--- src/rtl/ec_ctrl_if.sv ---
// Bundle between the accumulator-CPU sequencer and its datapath / board I/O.
// master = the sequencer, slave = datapath and I/O side.
interface ec_ctrl_if #(
    parameter int CNT_W = 16
);
    logic [2:0]       ir_opcode;
    logic             a_not_zero;
    logic             in_valid;
    logic             out_ack;
    logic             step_mode;
    logic             step;
    logic             ir_load;
    logic             pc_load;
    logic             jnz_mux;
    logic             in_mux;
    logic             a_load;
    logic             out_en;
    logic             in_ready;
    logic [2:0]       state;
    logic             halted;
    logic [CNT_W-1:0] instr_count;

    modport master (
        input  ir_opcode, a_not_zero, in_valid, out_ack, step_mode, step,
        output ir_load, pc_load, jnz_mux, in_mux, a_load, out_en, in_ready,
               state, halted, instr_count
    );

    modport slave (
        output ir_opcode, a_not_zero, in_valid, out_ack, step_mode, step,
        input  ir_load, pc_load, jnz_mux, in_mux, a_load, out_en, in_ready,
               state, halted, instr_count
    );
endinterface

--- src/rtl/ec_control_unit.sv ---
// Sequencer for the accumulator CPU: fetch/decode/execute FSM with IN/OUT
// handshakes, single-step gating and a retired-instruction counter.
module ec_control_unit #(
    parameter int OUT_HOLD = 4,
    parameter int CNT_W    = 16
) (
    input  logic        clk,
    input  logic        rst_n,
    ec_ctrl_if.master   bus
);
    typedef enum logic [2:0] {
        FETCH    = 3'b000,
        DECODE   = 3'b001,
        IN_WAIT  = 3'b010,
        EXEC_IN  = 3'b011,
        EXEC_OUT = 3'b100,
        EXEC_DEC = 3'b101,
        EXEC_JNZ = 3'b110,
        HALT     = 3'b111
    } state_t;

    localparam logic [7:0] HOLD_LAST = 8'(OUT_HOLD - 1);

    state_t           state_reg;
    logic [7:0]       hold_reg;
    logic             step_armed_reg;
    logic [CNT_W-1:0] count_reg;
    logic             fetch_go;

    assign fetch_go = !bus.step_mode || step_armed_reg;

    always_ff @(posedge clk or negedge rst_n) begin
        if (!rst_n) begin
            state_reg      <= FETCH;
            hold_reg       <= 8'd0;
            step_armed_reg <= 1'b0;
            count_reg      <= '0;
        end else begin
            case (state_reg)
                FETCH: begin
                    if (fetch_go) begin
                        state_reg      <= DECODE;
                        step_armed_reg <= 1'b0;
                    end else if (bus.step) begin
                        step_armed_reg <= 1'b1;
                    end
                end
                DECODE: begin
                    case (bus.ir_opcode)
                        3'b011: state_reg <= IN_WAIT;
                        3'b100: state_reg <= EXEC_OUT;
                        3'b101: state_reg <= EXEC_DEC;
                        3'b110: state_reg <= EXEC_JNZ;
                        3'b111: begin
                            state_reg <= HALT;
                            count_reg <= count_reg + 1'b1;
                        end
                        default: begin
                            state_reg <= FETCH;
                            count_reg <= count_reg + 1'b1;
                        end
                    endcase
                end
                IN_WAIT: begin
                    if (bus.in_valid) state_reg <= EXEC_IN;
                end
                EXEC_OUT: begin
                    // Leave on acknowledge or once the hold budget is spent.
                    if (bus.out_ack || hold_reg == HOLD_LAST) begin
                        state_reg <= FETCH;
                        hold_reg  <= 8'd0;
                        count_reg <= count_reg + 1'b1;
                    end else begin
                        hold_reg <= hold_reg + 8'd1;
                    end
                end
                EXEC_IN, EXEC_DEC, EXEC_JNZ: begin
                    state_reg <= FETCH;
                    count_reg <= count_reg + 1'b1;
                end
                HALT:    state_reg <= HALT;
                default: state_reg <= FETCH;
            endcase
        end
    end

    // Strobes are gated by rst_n so they drop the moment reset asserts.
    always_comb begin
        bus.ir_load  = 1'b0;
        bus.pc_load  = 1'b0;
        bus.jnz_mux  = 1'b0;
        bus.in_mux   = 1'b0;
        bus.a_load   = 1'b0;
        bus.out_en   = 1'b0;
        bus.in_ready = 1'b0;
        if (rst_n) begin
            case (state_reg)
                FETCH: begin
                    bus.ir_load = fetch_go;
                    bus.pc_load = fetch_go;
                end
                IN_WAIT:  bus.in_ready = 1'b1;
                EXEC_IN: begin
                    bus.in_mux = 1'b1;
                    bus.a_load = 1'b1;
                end
                EXEC_OUT: bus.out_en = 1'b1;
                EXEC_DEC: bus.a_load = 1'b1;
                EXEC_JNZ: begin
                    bus.jnz_mux = 1'b1;
                    bus.pc_load = bus.a_not_zero;
                end
                default: ;
            endcase
        end
    end

    assign bus.state       = state_reg;
    assign bus.halted      = (state_reg == HALT);
    assign bus.instr_count = count_reg;
endmodule

--- src/flat_wrapper.sv ---
// flat-port wrapper written by rule: the top's interface ports become plain ports
module ec_control_unit_flat 
#(
    parameter int OUT_HOLD = 4,
    parameter int CNT_W    = 16
)
  (clk, rst_n, bus_ir_opcode, bus_a_not_zero, bus_in_valid, bus_out_ack, bus_step_mode, bus_step, bus_ir_load, bus_pc_load, bus_jnz_mux, bus_in_mux, bus_a_load, bus_out_en, bus_in_ready, bus_state, bus_halted, bus_instr_count);
  ec_ctrl_if #(.CNT_W(CNT_W)) bus_i ();
  input  logic clk;
  input  logic rst_n;
  input wire logic [$bits(bus_i.ir_opcode)-1:0] bus_ir_opcode;
  input wire logic [$bits(bus_i.a_not_zero)-1:0] bus_a_not_zero;
  input wire logic [$bits(bus_i.in_valid)-1:0] bus_in_valid;
  input wire logic [$bits(bus_i.out_ack)-1:0] bus_out_ack;
  input wire logic [$bits(bus_i.step_mode)-1:0] bus_step_mode;
  input wire logic [$bits(bus_i.step)-1:0] bus_step;
  output wire logic [$bits(bus_i.ir_load)-1:0] bus_ir_load;
  output wire logic [$bits(bus_i.pc_load)-1:0] bus_pc_load;
  output wire logic [$bits(bus_i.jnz_mux)-1:0] bus_jnz_mux;
  output wire logic [$bits(bus_i.in_mux)-1:0] bus_in_mux;
  output wire logic [$bits(bus_i.a_load)-1:0] bus_a_load;
  output wire logic [$bits(bus_i.out_en)-1:0] bus_out_en;
  output wire logic [$bits(bus_i.in_ready)-1:0] bus_in_ready;
  output wire logic [$bits(bus_i.state)-1:0] bus_state;
  output wire logic [$bits(bus_i.halted)-1:0] bus_halted;
  output wire logic [$bits(bus_i.instr_count)-1:0] bus_instr_count;
  assign bus_i.ir_opcode = bus_ir_opcode;
  assign bus_i.a_not_zero = bus_a_not_zero;
  assign bus_i.in_valid = bus_in_valid;
  assign bus_i.out_ack = bus_out_ack;
  assign bus_i.step_mode = bus_step_mode;
  assign bus_i.step = bus_step;
  assign bus_ir_load = bus_i.ir_load;
  assign bus_pc_load = bus_i.pc_load;
  assign bus_jnz_mux = bus_i.jnz_mux;
  assign bus_in_mux = bus_i.in_mux;
  assign bus_a_load = bus_i.a_load;
  assign bus_out_en = bus_i.out_en;
  assign bus_in_ready = bus_i.in_ready;
  assign bus_state = bus_i.state;
  assign bus_halted = bus_i.halted;
  assign bus_instr_count = bus_i.instr_count;
  ec_control_unit #(.OUT_HOLD(OUT_HOLD), .CNT_W(CNT_W)) u_core (.clk(clk), .rst_n(rst_n), .bus(bus_i));
endmodule
--- config.mk ---
export PLATFORM = ihp-sg13g2
export DESIGN_NAME = ec_control_unit_flat
export DESIGN_NICKNAME = d
export VERILOG_FILES = /design/src/rtl/ec_ctrl_if.sv /design/src/rtl/ec_control_unit.sv /design/src/flat_wrapper.sv
export SDC_FILE = /design/constraint.sdc
export NUM_CORES = 1
export LEC_CHECK = 0
export ABC_AREA = 1
export ABC_CLOCK_PERIOD_IN_PS = 1400
export BUFFER_PORTS_ARGS = -buffer_cell sg13g2_buf_4
export CAP_MARGIN = 20
export CORE_ASPECT_RATIO = 0.8
export CORE_MARGIN = 20
export CORE_UTILIZATION = 48
export DETAILED_ROUTE_END_ITERATION = 7
export PLACE_DENSITY = 0.74
export SETUP_SLACK_MARGIN = 0.5
export SYNTH_ARGS = -nofsm -noshare
export SYNTH_HDL_FRONTEND = slang
export SYNTH_SLANG_ARGS = --single-unit
--- constraint.sdc ---
create_clock -name clk -period 1.4 [get_ports clk]
set_clock_uncertainty 0.1 [all_clocks]
set_input_delay 0.28 -clock clk [delete_from_list [all_inputs] [get_ports clk]]
set_output_delay 0.28 -clock clk [all_outputs]
set_load 0.005 [all_outputs]
==> metrics.md, run 1 <==
| Metric | Value |
|---|---|
| RR Startpoint | `u_core.bus.state[0]` |
| Cell Pwr Density | `841.2 nW/um^2` |
| Max reg flops | `16` |
| Sequential Area | `1403 um^2` |
| Worst VDD drop | `0.005202 V` |
| Clock Tree Buf Depth | `2` |
| Status | `finished, violations left` |
| Least-Margin Pin Slew | `0.2442 ns` |
| Nets | `306` |
| Setup CP Type | `flip-flop to flip-flop` |
| WP data arrival | `1.52 ns` |
| Die ar. | `12770 um^2` |
| Die W | `121.5 um` |
| Worst Hold Path EP | `u_core.step_armed_reg` |
| Critical path's top delay family | `simple AND/OR/NAND/NOR gates` |
| CTS clk-pin slew, worst paths | `0.06 ns` |
| Total gr overflow | `0` |
| Max Fanout on Critical Path | `4` |
| HPWL after DPL | `4.044 mm` |
| Critical path endpoint category | `flip-flop` |
| Starting Density | `0.5192` |
| Commonest non-fill, non-tap cell in the layout | `buf_1` |
| Distinct cells, synth | `24` |
| Metal4 routed WL | `598 um` |
| Antenna violations before repair | `0` |
| Sum of routed wire segments on Metal2 | `4.796 mm` |
| CP peak stage delay | `0.25 ns` |
| Core area | `4906 um^2` |
| Share of the yosys chip area belonging to registers | `0.5385` |
| Setup TNS | `-1.257 ns` |
| First-pass GRT wire length | `9.367 mm` |
| Area of the multi-input gates | `1181 um^2` |
| R2R Path End | `u_core.bus.instr_count[12]` |
| Via count | `1687` |
| Yosys Warn Count | `1` |
| Largest net degree at the start of global routing | `9` |
| Setup crit start kind | `flip-flop` |
| Max layer used | `Metal4` |
| Routability cong. | `0.5155` |
| Maxcap violations | `0` |
| DRC errors left | `0` |
| CP Cell Sequence | `buf_8 -> nor3_2 -> nand2_2 -> buf_1 -> a21oi_2 -> nor2_2 -> nand4_1 -> nor3_2 -> buf_2 -> buf_8 -> xor2_1` |
| Cell Area, Synth | `2547 um^2` |
| Final Max Slew Viols | `0` |
| Sw Share | `0.2967` |
| Endpoints failing hold | `0` |
| Chip height | `105.2 um` |
| Slew headroom | `0.9026` |
| Pins over their fanout limit | `0` |
| Worst hold path depth | `3` |
| I/O Pins | `37` |
| N_diodes | `0` |
| Vias in the first global route | `1506` |
| Drt wl/cell | `28.24 um` |
| Worst Path Required | `1.38 ns` |
| Gate count of the mapped netlist | `160` |
| Post-Syn Nets | `170` |
| Comb pwr share | `0.494` |
| Hold WS | `0.1464 ns` |
| TritonCTS Buffers | `5` |
| Most frequent cells in the layout | `buf_1 (53), buf_8 (30), buf_4 (26), buf_2 (26), inv_1 (18)` |
| Clock Power Share | `0.088` |
| Num rows | `16` |
| Sequential share of power | `0.419` |
| Latest clock arrival within the worst-skew pair | `0.20 ns` |
| Post-layout minimum cycle time | `1.544 ns` |
| Syn Area/Cell | `15.92 um^2` |
| Setup slack after layout | `-0.1444 ns` |
| Metal3 Wirelength | `2.964 mm` |
| Worst Reg-to-Reg Cells | `11` |
| GRT Total Usage | `0.06617` |
| IO buf count | `36` |
| Core Util, Final | `0.9227` |
| HP Start | `bus_step` |
| Post-route ant nets | `0` |
| Reg-to-reg setup timing slack | `-0.14 ns` |
| Final setup viols | `16` |
| Vias/cell | `5.699` |
| Period utilization | `1.103` |
| Fill cells | `109` |
| Synthesized flop and latch total | `28` |
| TritonCTS clock tree | `built` |
| Pint | `2678 uW` |
| Lkg Pwr | `0.08488 uW` |
| Pre-Repair DR Iteration Count | `4` |
| Net Sw Power | `1130 uW` |
| Routed wire length | `8.360 mm` |
| Fmax | `647.5 MHz` |
| Clock sink count | `28` |
| CTS Hold Buffers Added | `0` |
| Worst Path Buf+Inv | `4` |
| Iter 0 DRT Violations | `144` |
| Slowest-stage cell, CP | `dfrbpq_2` |
| Hold Path Class | `input pin to flip-flop` |
| Clock Tree Root | `buf_4` |
| RSZ-0062 raised after global routing | `yes` |
| Tap Cells | `0` |
| Area Overhead vs Synth | `77.71%` |
| H-tree levels | `2` |
| Share of layout cells above drive strength 1 | `0.5236` |
| Failing checks | `negative setup slack` |
[cells in the mapped netlist]
| library cell | number | share of area |
|---|---|---|
| a21o_1 | 1 | 0.0050 |
| a21oi_1 | 9 | 0.032 |
| a21oi_2 | 1 | 0.0057 |
| a22oi_1 | 1 | 0.0043 |
| and2_1 | 1 | 0.0036 |
| and3_1 | 1 | 0.0050 |
| dfrbpq_1 | 28 | 0.54 |
| inv_1 | 25 | 0.053 |
| inv_2 | 2 | 0.0057 |
| nand2_1 | 17 | 0.048 |
| nand2_2 | 3 | 0.013 |
| nand2b_1 | 1 | 0.0036 |
| nand3_1 | 8 | 0.028 |
| nand4_1 | 2 | 0.0085 |
| nor2_1 | 15 | 0.043 |
| nor2_2 | 6 | 0.026 |
| nor2b_1 | 5 | 0.018 |
| nor2b_2 | 1 | 0.0050 |
| nor3_1 | 6 | 0.021 |
| nor3_2 | 2 | 0.013 |
| nor4_1 | 1 | 0.0043 |
| o21ai_1 | 10 | 0.036 |
| xnor2_1 | 11 | 0.063 |
| xor2_1 | 3 | 0.017 |
[worst min-delay path: stages]
cell	delay (ns)
buf_4	0.06
nand2_2	0.03
o21ai_1	0.04
[area by class of cell]
class,count,share of cell area
clock buffers,7,0.01924
inverters,27,0.04248
multi-input cells,105,0.2609
flip-flops and latches,28,0.3098
repair buffers,129,0.3675
[power groups by stage]
stage / clock network (uW) / registers [uW] / logic [uW]
finish: 333 / 1590 / 1880
global route: 368 / 1610 / 2000
CTS: 320 / 1550 / 1250
detailed placement: 0 / 1570 / 850
global placement: 0 / 1560 / 829
floorplan: 0 / 1560 / 424
[worst max path at each step]
stage	start	to	slack [ns]	cells past startpoint
2_1_floorplan	bus_ir_opcode[1]	u_core.bus.instr_count[14]	0.01	8
3_3_place_gp	bus_ir_opcode[1]	u_core.bus.instr_count[3]	0.01	11
3_5_place_dp	u_core.bus.instr_count[4]	u_core.bus.instr_count[14]	-0.06	8
4_1_cts	u_core.bus.state[0]	bus_pc_load	0.04	7
5_1_grt	u_core.bus.instr_count[2]	u_core.bus.instr_count[14]	-0.22	8
6_report	u_core.bus.state[0]	u_core.bus.instr_count[12]	-0.14	11
[layer usage]
layer,track usage,vias up
Metal2,0.1742,789
Metal5,0,-
Metal4,0.003372,0
Metal1,-,805
Metal3,0.09678,93
[per-stage QoR]
| stage | total power, uW | instance area, um^2 | cells | setup WS, ns |
|---|---|---|---|---|
| CTS | 3123 | 3866 | 262 | 0.04464 |
| detailed placement | 2417 | 3266 | 214 | -0.06033 |
| finish | 3808 | 4527 | 296 | -0.1444 |
| global route | 3975 | 4527 | 296 | -0.2201 |
| floorplan | 1984 | 2613 | 160 | 0.01039 |
| global placement | 2387 | 3266 | 214 | 0.01425 |
[cells by family (layout without fill, tap and decap cells)]
kind of cell              after synthesis  in the layout  synth area share
buffers and inverters                  27            163           0.05912
xor gates and xnor gates               14             14           0.07977
AOI/OAI and AO/OA                      22             22           0.08261
and+or+nand+nor                        69             69            0.2400
DFF                                    28             28            0.5385
[timing repair]
action                     CTS  global route
setup endpoints to repair   57            53
setup buffers               41            34
pin swaps                    7            20
resized for setup           50            68
(Power assumes the default switching activity.)
==> run 2, diff against run 1 <==
Settings changed: CORE_UTILIZATION 48 to 49, CTS_BUF_LIST set to sg13g2_buf_8, PLACE_DENSITY 0.74 to 0.75.
==> run 2 against run 1 <==
The run still ends with negative setup slack unresolved. Final area rose by 3.3%. Count of clock-buffer cells in the layout fell by 2. Sequential power barely moved. Fmax rose by 1.1%. First-iteration DRC count rose by 56%. Worst setup slack improved by 0.016 ns. Global-route usage rose by 1.4 points. Utilization rose by 4.2 points. Die area fell by 1.3%. Critical path depth rose by 3. Via count rose by 12%. Largest cell class unchanged. Largest power group unchanged. Highest routed layer is now Metal5.
==> metrics.md, run 2 (same netlist as run 1, synthesis figures left out) <==
| Metric | Value |
|---|---|
| Core Util, Final | `0.9648` |
| Most frequent CP cell | `buf_1` |
| Worst Path Buf+Inv | `10` |
| Worst VDD drop | `0.007327 V` |
| Antenna violations before repair | `0` |
| Starting Density | `0.5254` |
| Die ar. | `12600 um^2` |
| RR Startpoint | `u_core.hold_reg[0]` |
| Largest net degree at the start of global routing | `9` |
| Post-layout minimum cycle time | `1.528 ns` |
| Vias in the first global route | `1552` |
| Sequential share of power | `0.384` |
| Critical path's top delay family | `buffers and inverters` |
| TritonCTS clock tree | `built` |
| N_diodes | `0` |
| Latest clock arrival within the worst-skew pair | `0.15 ns` |
| Core area | `4848 um^2` |
| IO buf count | `36` |
| Cell Pwr Density | `900.7 nW/um^2` |
| Total gr overflow | `0` |
| HP Start | `u_core.bus.instr_count[15]` |
| Max Fanout on Critical Path | `2` |
| Clock Power Share | `0.113` |
| Setup CP Type | `flip-flop to flip-flop` |
| Setup crit start kind | `flip-flop` |
| Nets | `310` |
| Fill cells | `59` |
| Failing checks | `negative setup slack` |
| Via count | `1896` |
| CTS clk-pin slew, worst paths | `0.03 ns` |
| Worst Reg-to-Reg Cells | `14` |
| Pint | `2919 uW` |
| Endpoints failing hold | `0` |
| Tap Cells | `0` |
| Worst Path Required | `1.31 ns` |
| Routed wire length | `9.899 mm` |
| Sequential Area | `1399 um^2` |
| Reg-to-reg setup timing slack | `-0.13 ns` |
| Fmax | `654.4 MHz` |
| CP Cell Sequence | `nand2_2 -> nor2_2 -> buf_1 -> buf_2 -> buf_1 -> buf_1 -> buf_1 -> buf_1 -> buf_1 -> buf_1 -> buf_1 -> buf_2 -> nand2_2 -> o21ai_1` |
| Share of layout cells above drive strength 1 | `0.5433` |
| CP peak stage delay | `0.21 ns` |
| Final Max Slew Viols | `0` |
| Critical path endpoint category | `flip-flop` |
| Clock Tree Buf Depth | `2` |
| Vias/cell | `6.320` |
| RSZ-0062 raised after global routing | `yes` |
| Lkg Pwr | `0.08247 uW` |
| Comb pwr share | `0.503` |
| Hold Path Class | `flip-flop to flip-flop` |
| Setup slack after layout | `-0.1280 ns` |
| Area Overhead vs Synth | `83.62%` |
| Slowest-stage cell, CP | `dfrbpq_2` |
| Pins over their fanout limit | `0` |
| R2R Path End | `u_core.hold_reg[2]` |
| First-pass GRT wire length | `10.89 mm` |
| Drt wl/cell | `33.00 um` |
| Clock sink count | `28` |
| Least-Margin Pin Slew | `0.2296 ns` |
| Chip height | `104.5 um` |
| HPWL after DPL | `4.291 mm` |
| Most frequent cells in the layout | `buf_1 (56), buf_8 (30), buf_4 (24), buf_2 (24), nor2_2 (19)` |
| Routability cong. | `0.5256` |
| Max reg flops | `16` |
| I/O Pins | `37` |
| Pre-Repair DR Iteration Count | `4` |
| Final setup viols | `18` |
| Clock Tree Root | `buf_8` |
| H-tree levels | `2` |
| Sw Share | `0.3071` |
| Worst Hold Path EP | `u_core.bus.instr_count[15]` |
| Slew headroom | `0.9084` |
| Commonest non-fill, non-tap cell in the layout | `buf_1` |
| Maxcap violations | `0` |
| DRC errors left | `0` |
| Period utilization | `1.091` |
| Final Power | `4213 uW` |
| Net Sw Power | `1294 uW` |
| Status | `finished, violations left` |
| Iter 0 DRT Violations | `225` |
| WP data arrival | `1.44 ns` |
| TritonCTS Buffers | `5` |
| Num rows | `16` |
| Worst hold path depth | `1` |
| Die W | `120.6 um` |
| Area of the multi-input gates | `1208 um^2` |
| Post-route ant nets | `0` |
| GRT Total Usage | `0.07991` |
| CTS Hold Buffers Added | `0` |
==> run 2: changes by cell type in the layout (fill, tap and decap cells not counted), moves of 3 or more <==
cell     change
nand2_2      +3
inv_2        +3
buf_1        +3
buf_16       +3
nand2_1      -3
==> run 2: power groups by stage <==
stage	Combinational (uW)	Sequential (uW)	Clock, uW
final	2120	1620	477
after global routing	2200	1630	502
after CTS	1360	1560	470
after detailed placement	877	1570	0
after global placement	844	1560	0
after floorplan	424	1560	0
==> run 2: worst register-to-register path, delay by kind of cell (launching register included) <==
kind / cells / stage delay [ns]
buf+inv: 10 / 0.78
compound gates: 1 / 0.05
flops: 1 / 0.21
simple gates: 3 / 0.24
==> run 2: metal layers <==
layer | global-route usage | routed length (um) | vias up
Metal3 | 0.09791 | 3394 | 167
Metal1 | - | - | 814
Metal4 | 0.01098 | 1195 | 21
Metal2 | 0.2284 | 5039 | 894
Metal5 | 0 | 269 | -
==> run 2: area by class of cell <==
class | instances | share of cell area
clock buffers | 5 | 0.02521
clock inverters | 2 | 0.002327
inverters | 27 | 0.04228
multi-input cells | 105 | 0.2583
flip-flops and latches | 28 | 0.2991
repair buffers | 133 | 0.3728
==> run 2: repair_timing <==
item | 4_1_cts | 5_1_grt
endpoints found under the hold margin | 0 | 0
setup buffers | 42 | 35
pin swaps | 20 | 17
gates resized for setup | 62 | 63
setup endpoints to repair | 48 | 53
==> run 2: per-stage QoR <==
stage	cells	instance area [um^2]	hold slack (ns)	setup slack, ns	setup TNS [ns]
3_3_place_gp	216	3282	0.1774	0.04344	0
4_1_cts	265	3988	0.1951	0.1068	0
5_1_grt	300	4678	0.2039	-0.2146	-2.062
2_1_floorplan	160	2613	0.1679	0.01039	0
3_5_place_dp	216	3282	0.1855	0.007415	0
6_report	300	4678	0.2005	-0.1280	-1.072
==> run 2: worst max-delay path by stage <==
stage                                   start                         end  slack, ns  depth (start not counted)
finish                     u_core.hold_reg[0]          u_core.hold_reg[2]      -0.13                         14
global route        u_core.bus.instr_count[0]  u_core.bus.instr_count[14]      -0.21                          8
CTS                 u_core.bus.instr_count[0]  u_core.bus.instr_count[14]       0.11                          8
detailed placement           bus_ir_opcode[2]  u_core.bus.instr_count[14]      0.007                          9
global placement             bus_ir_opcode[1]  u_core.bus.instr_count[14]       0.04                          9
floorplan                    bus_ir_opcode[1]  u_core.bus.instr_count[14]       0.01                          8
==> run 3, diff against run 2 <==
Settings changed: SLEW_MARGIN set to 30, TNS_END_PERCENT set to 1.
==> run 3 against run 2 <==
The flow now finishes without violations. Combinational power decreased by 57%. Via count shrank 35%. Final area fell by 25%. Utilization fell by 24 points. Worst setup slack better by 0.18 ns. Sequential power is 3% lower. Cell count is 24% lower. Hold slack got worse by 0.010 ns.
==> metrics.md, run 3 (same netlist as run 1, synthesis figures left out) <==
| Metric | Value |
|---|---|
| Global routing's busiest layer | `Metal2` |
| Worst hold path depth | `1` |
| Num rows | `16` |
| Worst Path Buf+Inv | `1` |
| Vias in the first global route | `1313` |
| WP data arrival | `1.27 ns` |
| H-tree levels | `2` |
| RSZ-0062 raised after global routing | `yes` |
| Vias/cell | `5.349` |
| Hold Path Class | `flip-flop to flip-flop` |
| R2R Path End | `u_core.bus.instr_count[14]` |
| Max reg flops | `16` |
| First-pass GRT wire length | `8.150 mm` |
| IO buf count | `36` |
| Share of layout cells above drive strength 1 | `0.3755` |
| Clock Tree Buf Depth | `2` |
| Slowest-stage cell, CP | `dfrbpq_2` |
| Sw Share | `0.2593` |
| HPWL after DPL | `4.161 mm` |
| Metal3 Wirelength | `1.987 mm` |
| Worst VDD drop | `0.004931 V` |
| Clock Tree Root | `buf_8` |
| Sum of routed wire segments on Metal2 | `2.987 mm` |
| HP Start | `u_core.bus.instr_count[15]` |
| Nets | `238` |
| Critical path's top delay family | `simple AND/OR/NAND/NOR gates` |
| Placed cells | `216` |
| Latest clock arrival within the worst-skew pair | `0.14 ns` |
| I/O Pins | `37` |
| TritonCTS clock tree | `built` |
| Endpoints failing hold | `0` |
| Core area | `4848 um^2` |
| Drt wl/cell | `22.10 um` |
| Least-Margin Pin Slew | `0.2182 ns` |
| CTS clk-pin slew, worst paths | `0.03 ns` |
| Starting Density | `0.5254` |
| Setup CP Type | `flip-flop to flip-flop` |
| Die ar. | `12600 um^2` |
| N_diodes | `0` |
| TritonCTS Buffers | `5` |
| GRT Metal3 Usage | `0.08633` |
| Largest net degree at the start of global routing | `9` |
| Area Overhead vs Synth | `37.04%` |
| Metal4 global-route usage | `0` |
| Post-layout minimum cycle time | `1.348 ns` |
| Non-Filler Instances | `229` |
| Slew headroom | `0.9130` |
| Pins over their fanout limit | `0` |
| Max Fanout on Critical Path | `4` |
| Area of the multi-input gates | `1072 um^2` |
| Tap Cells | `0` |
| GRT Total Usage | `0.05915` |
| Fin area | `3491 um^2` |
| Cell Pwr Density | `840.7 nW/um^2` |
| Setup crit start kind | `flip-flop` |
| Pre-Repair DR Iteration Count | `4` |
| Grt Metal2 use | `0.1591` |
| Lkg Pwr | `0.1117 uW` |
| Routability cong. | `0.5182` |
| Period utilization | `0.9625` |
| Worst Reg-to-Reg Cells | `8` |
| Fill cells | `221` |
| Sequential Area | `1384 um^2` |
| Maxcap violations | `0` |
| Fmax | `742.1 MHz` |
| Clock Power Share | `0.157` |
| Final Max Slew Viols | `0` |
| Commonest non-fill, non-tap cell in the layout | `buf_4` |
| CTS Hold Buffers Added | `0` |
| Routed wire length | `5.060 mm` |
| Worst Hold Path EP | `u_core.bus.instr_count[15]` |
| CP peak stage delay | `0.21 ns` |
| Worst Path Required | `1.32 ns` |
| Reg-to-reg setup timing slack | `0.05 ns` |
| Post-route ant nets | `0` |
| Net Sw Power | `761.1 uW` |
| DP Area | `3219 um^2` |
| Most frequent cells in the layout | `buf_4 (34), inv_1 (23), dfrbpq_1 (21)` |
| Chip height | `104.5 um` |
| Status | `completed` |
| Clock sink count | `28` |
| Final setup viols | `0` |
| Total gr overflow | `0` |
| Antenna violations before repair | `0` |
| Metal4 routed WL | `86 um` |
| Pint | `2174 uW` |
| RR Startpoint | `u_core.bus.instr_count[1]` |
| Die W | `120.6 um` |
| CP Cell Sequence | `inv_4 -> nor2_2 -> nand3_1 -> nor3_2 -> nand4_1 -> nor3_2 -> nand3_1 -> xnor2_1` |
| Critical path endpoint category | `flip-flop` |
| Sequential share of power | `0.534` |
| Iter 0 DRT Violations | `58` |
| Comb pwr share | `0.309` |
| DRC errors left | `0` |
| Via count | `1225` |
## run 3: cell count changes in the layout (fill, tap and decap cells not counted), moves of 10 or more
cell	change
buf_1	-39
buf_2	-16
buf_4	+10
buf_8	-23
nor2_1	+10
nor2_2	-10
## run 3: final cells by class
cell class	instances	area share
Timing Repair Buffer	61	0.2110
Multi-Input combinational cell	105	0.3072
Clock buffer	5	0.03378
Sequential cell	28	0.3966
Inverter	27	0.04678
Clock inverter	3	0.004678
## run 3: repair_timing
action | CTS | global route
endpoints found under the setup margin | 57 | 56
setup buffers | 5 | 0
pin swaps | 3 | 3
gates resized for setup | 6 | 25
## run 3: metrics by stage
step	hold WS [ns]	util	setup slack, ns	setup TNS [ns]	power (uW)
CTS	0.1936	0.7047	0.04015	0	2872
floorplan	0.1679	-	0.005952	0	1944
global route	0.2061	0.7201	-0.07000	-0.2108	3085
global placement	0.1774	0.6639	0.03357	0	2349
finish	0.1902	0.7201	0.05248	0	2935
detailed placement	0.1838	0.6639	-0.009202	-0.009202	2384
## run 3: power groups by stage
| stage | combinational [uW] | sequential, uW | clock, uW |
|---|---|---|---|
| 3_3_place_gp | 804 | 1540 | 0 |
| 2_1_floorplan | 399 | 1550 | 0 |
| 6_report | 907 | 1570 | 462 |
| 3_5_place_dp | 833 | 1550 | 0 |
| 5_1_grt | 1000 | 1590 | 499 |
| 4_1_cts | 857 | 1550 | 467 |
## run 3: routing by layer
layer / part of all wire / up-vias
Metal1: - / 666
Metal2: 0.59 / 544
Metal3: 0.39 / 15
Metal4: 0.017 / 0
Metal5: 0 / -
## run 3: worst reg2reg max path: cells and delay by family, from the launching register on
family / cells / stage delay, ns
buffers and inverters: 1 / 0.03
xor gates and xnor gates: 1 / 0.12
and+or+nand+nor: 6 / 0.76
DFF: 1 / 0.21
## run 3: how the worst max path moves through the flow
stage,from,endpoint,slack [ns],cells after the start
after global placement,bus_ir_opcode[1],u_core.bus.instr_count[3],0.03,11
after floorplan,bus_ir_opcode[2],u_core.bus.instr_count[14],0.006,9
after CTS,u_core.bus.instr_count[1],u_core.bus.instr_count[14],0.04,8
after detailed placement,bus_ir_opcode[1],u_core.bus.instr_count[14],-0.009,9
final,u_core.bus.instr_count[1],u_core.bus.instr_count[14],0.05,8
after global routing,u_core.bus.instr_count[1],u_core.bus.instr_count[14],-0.07,8
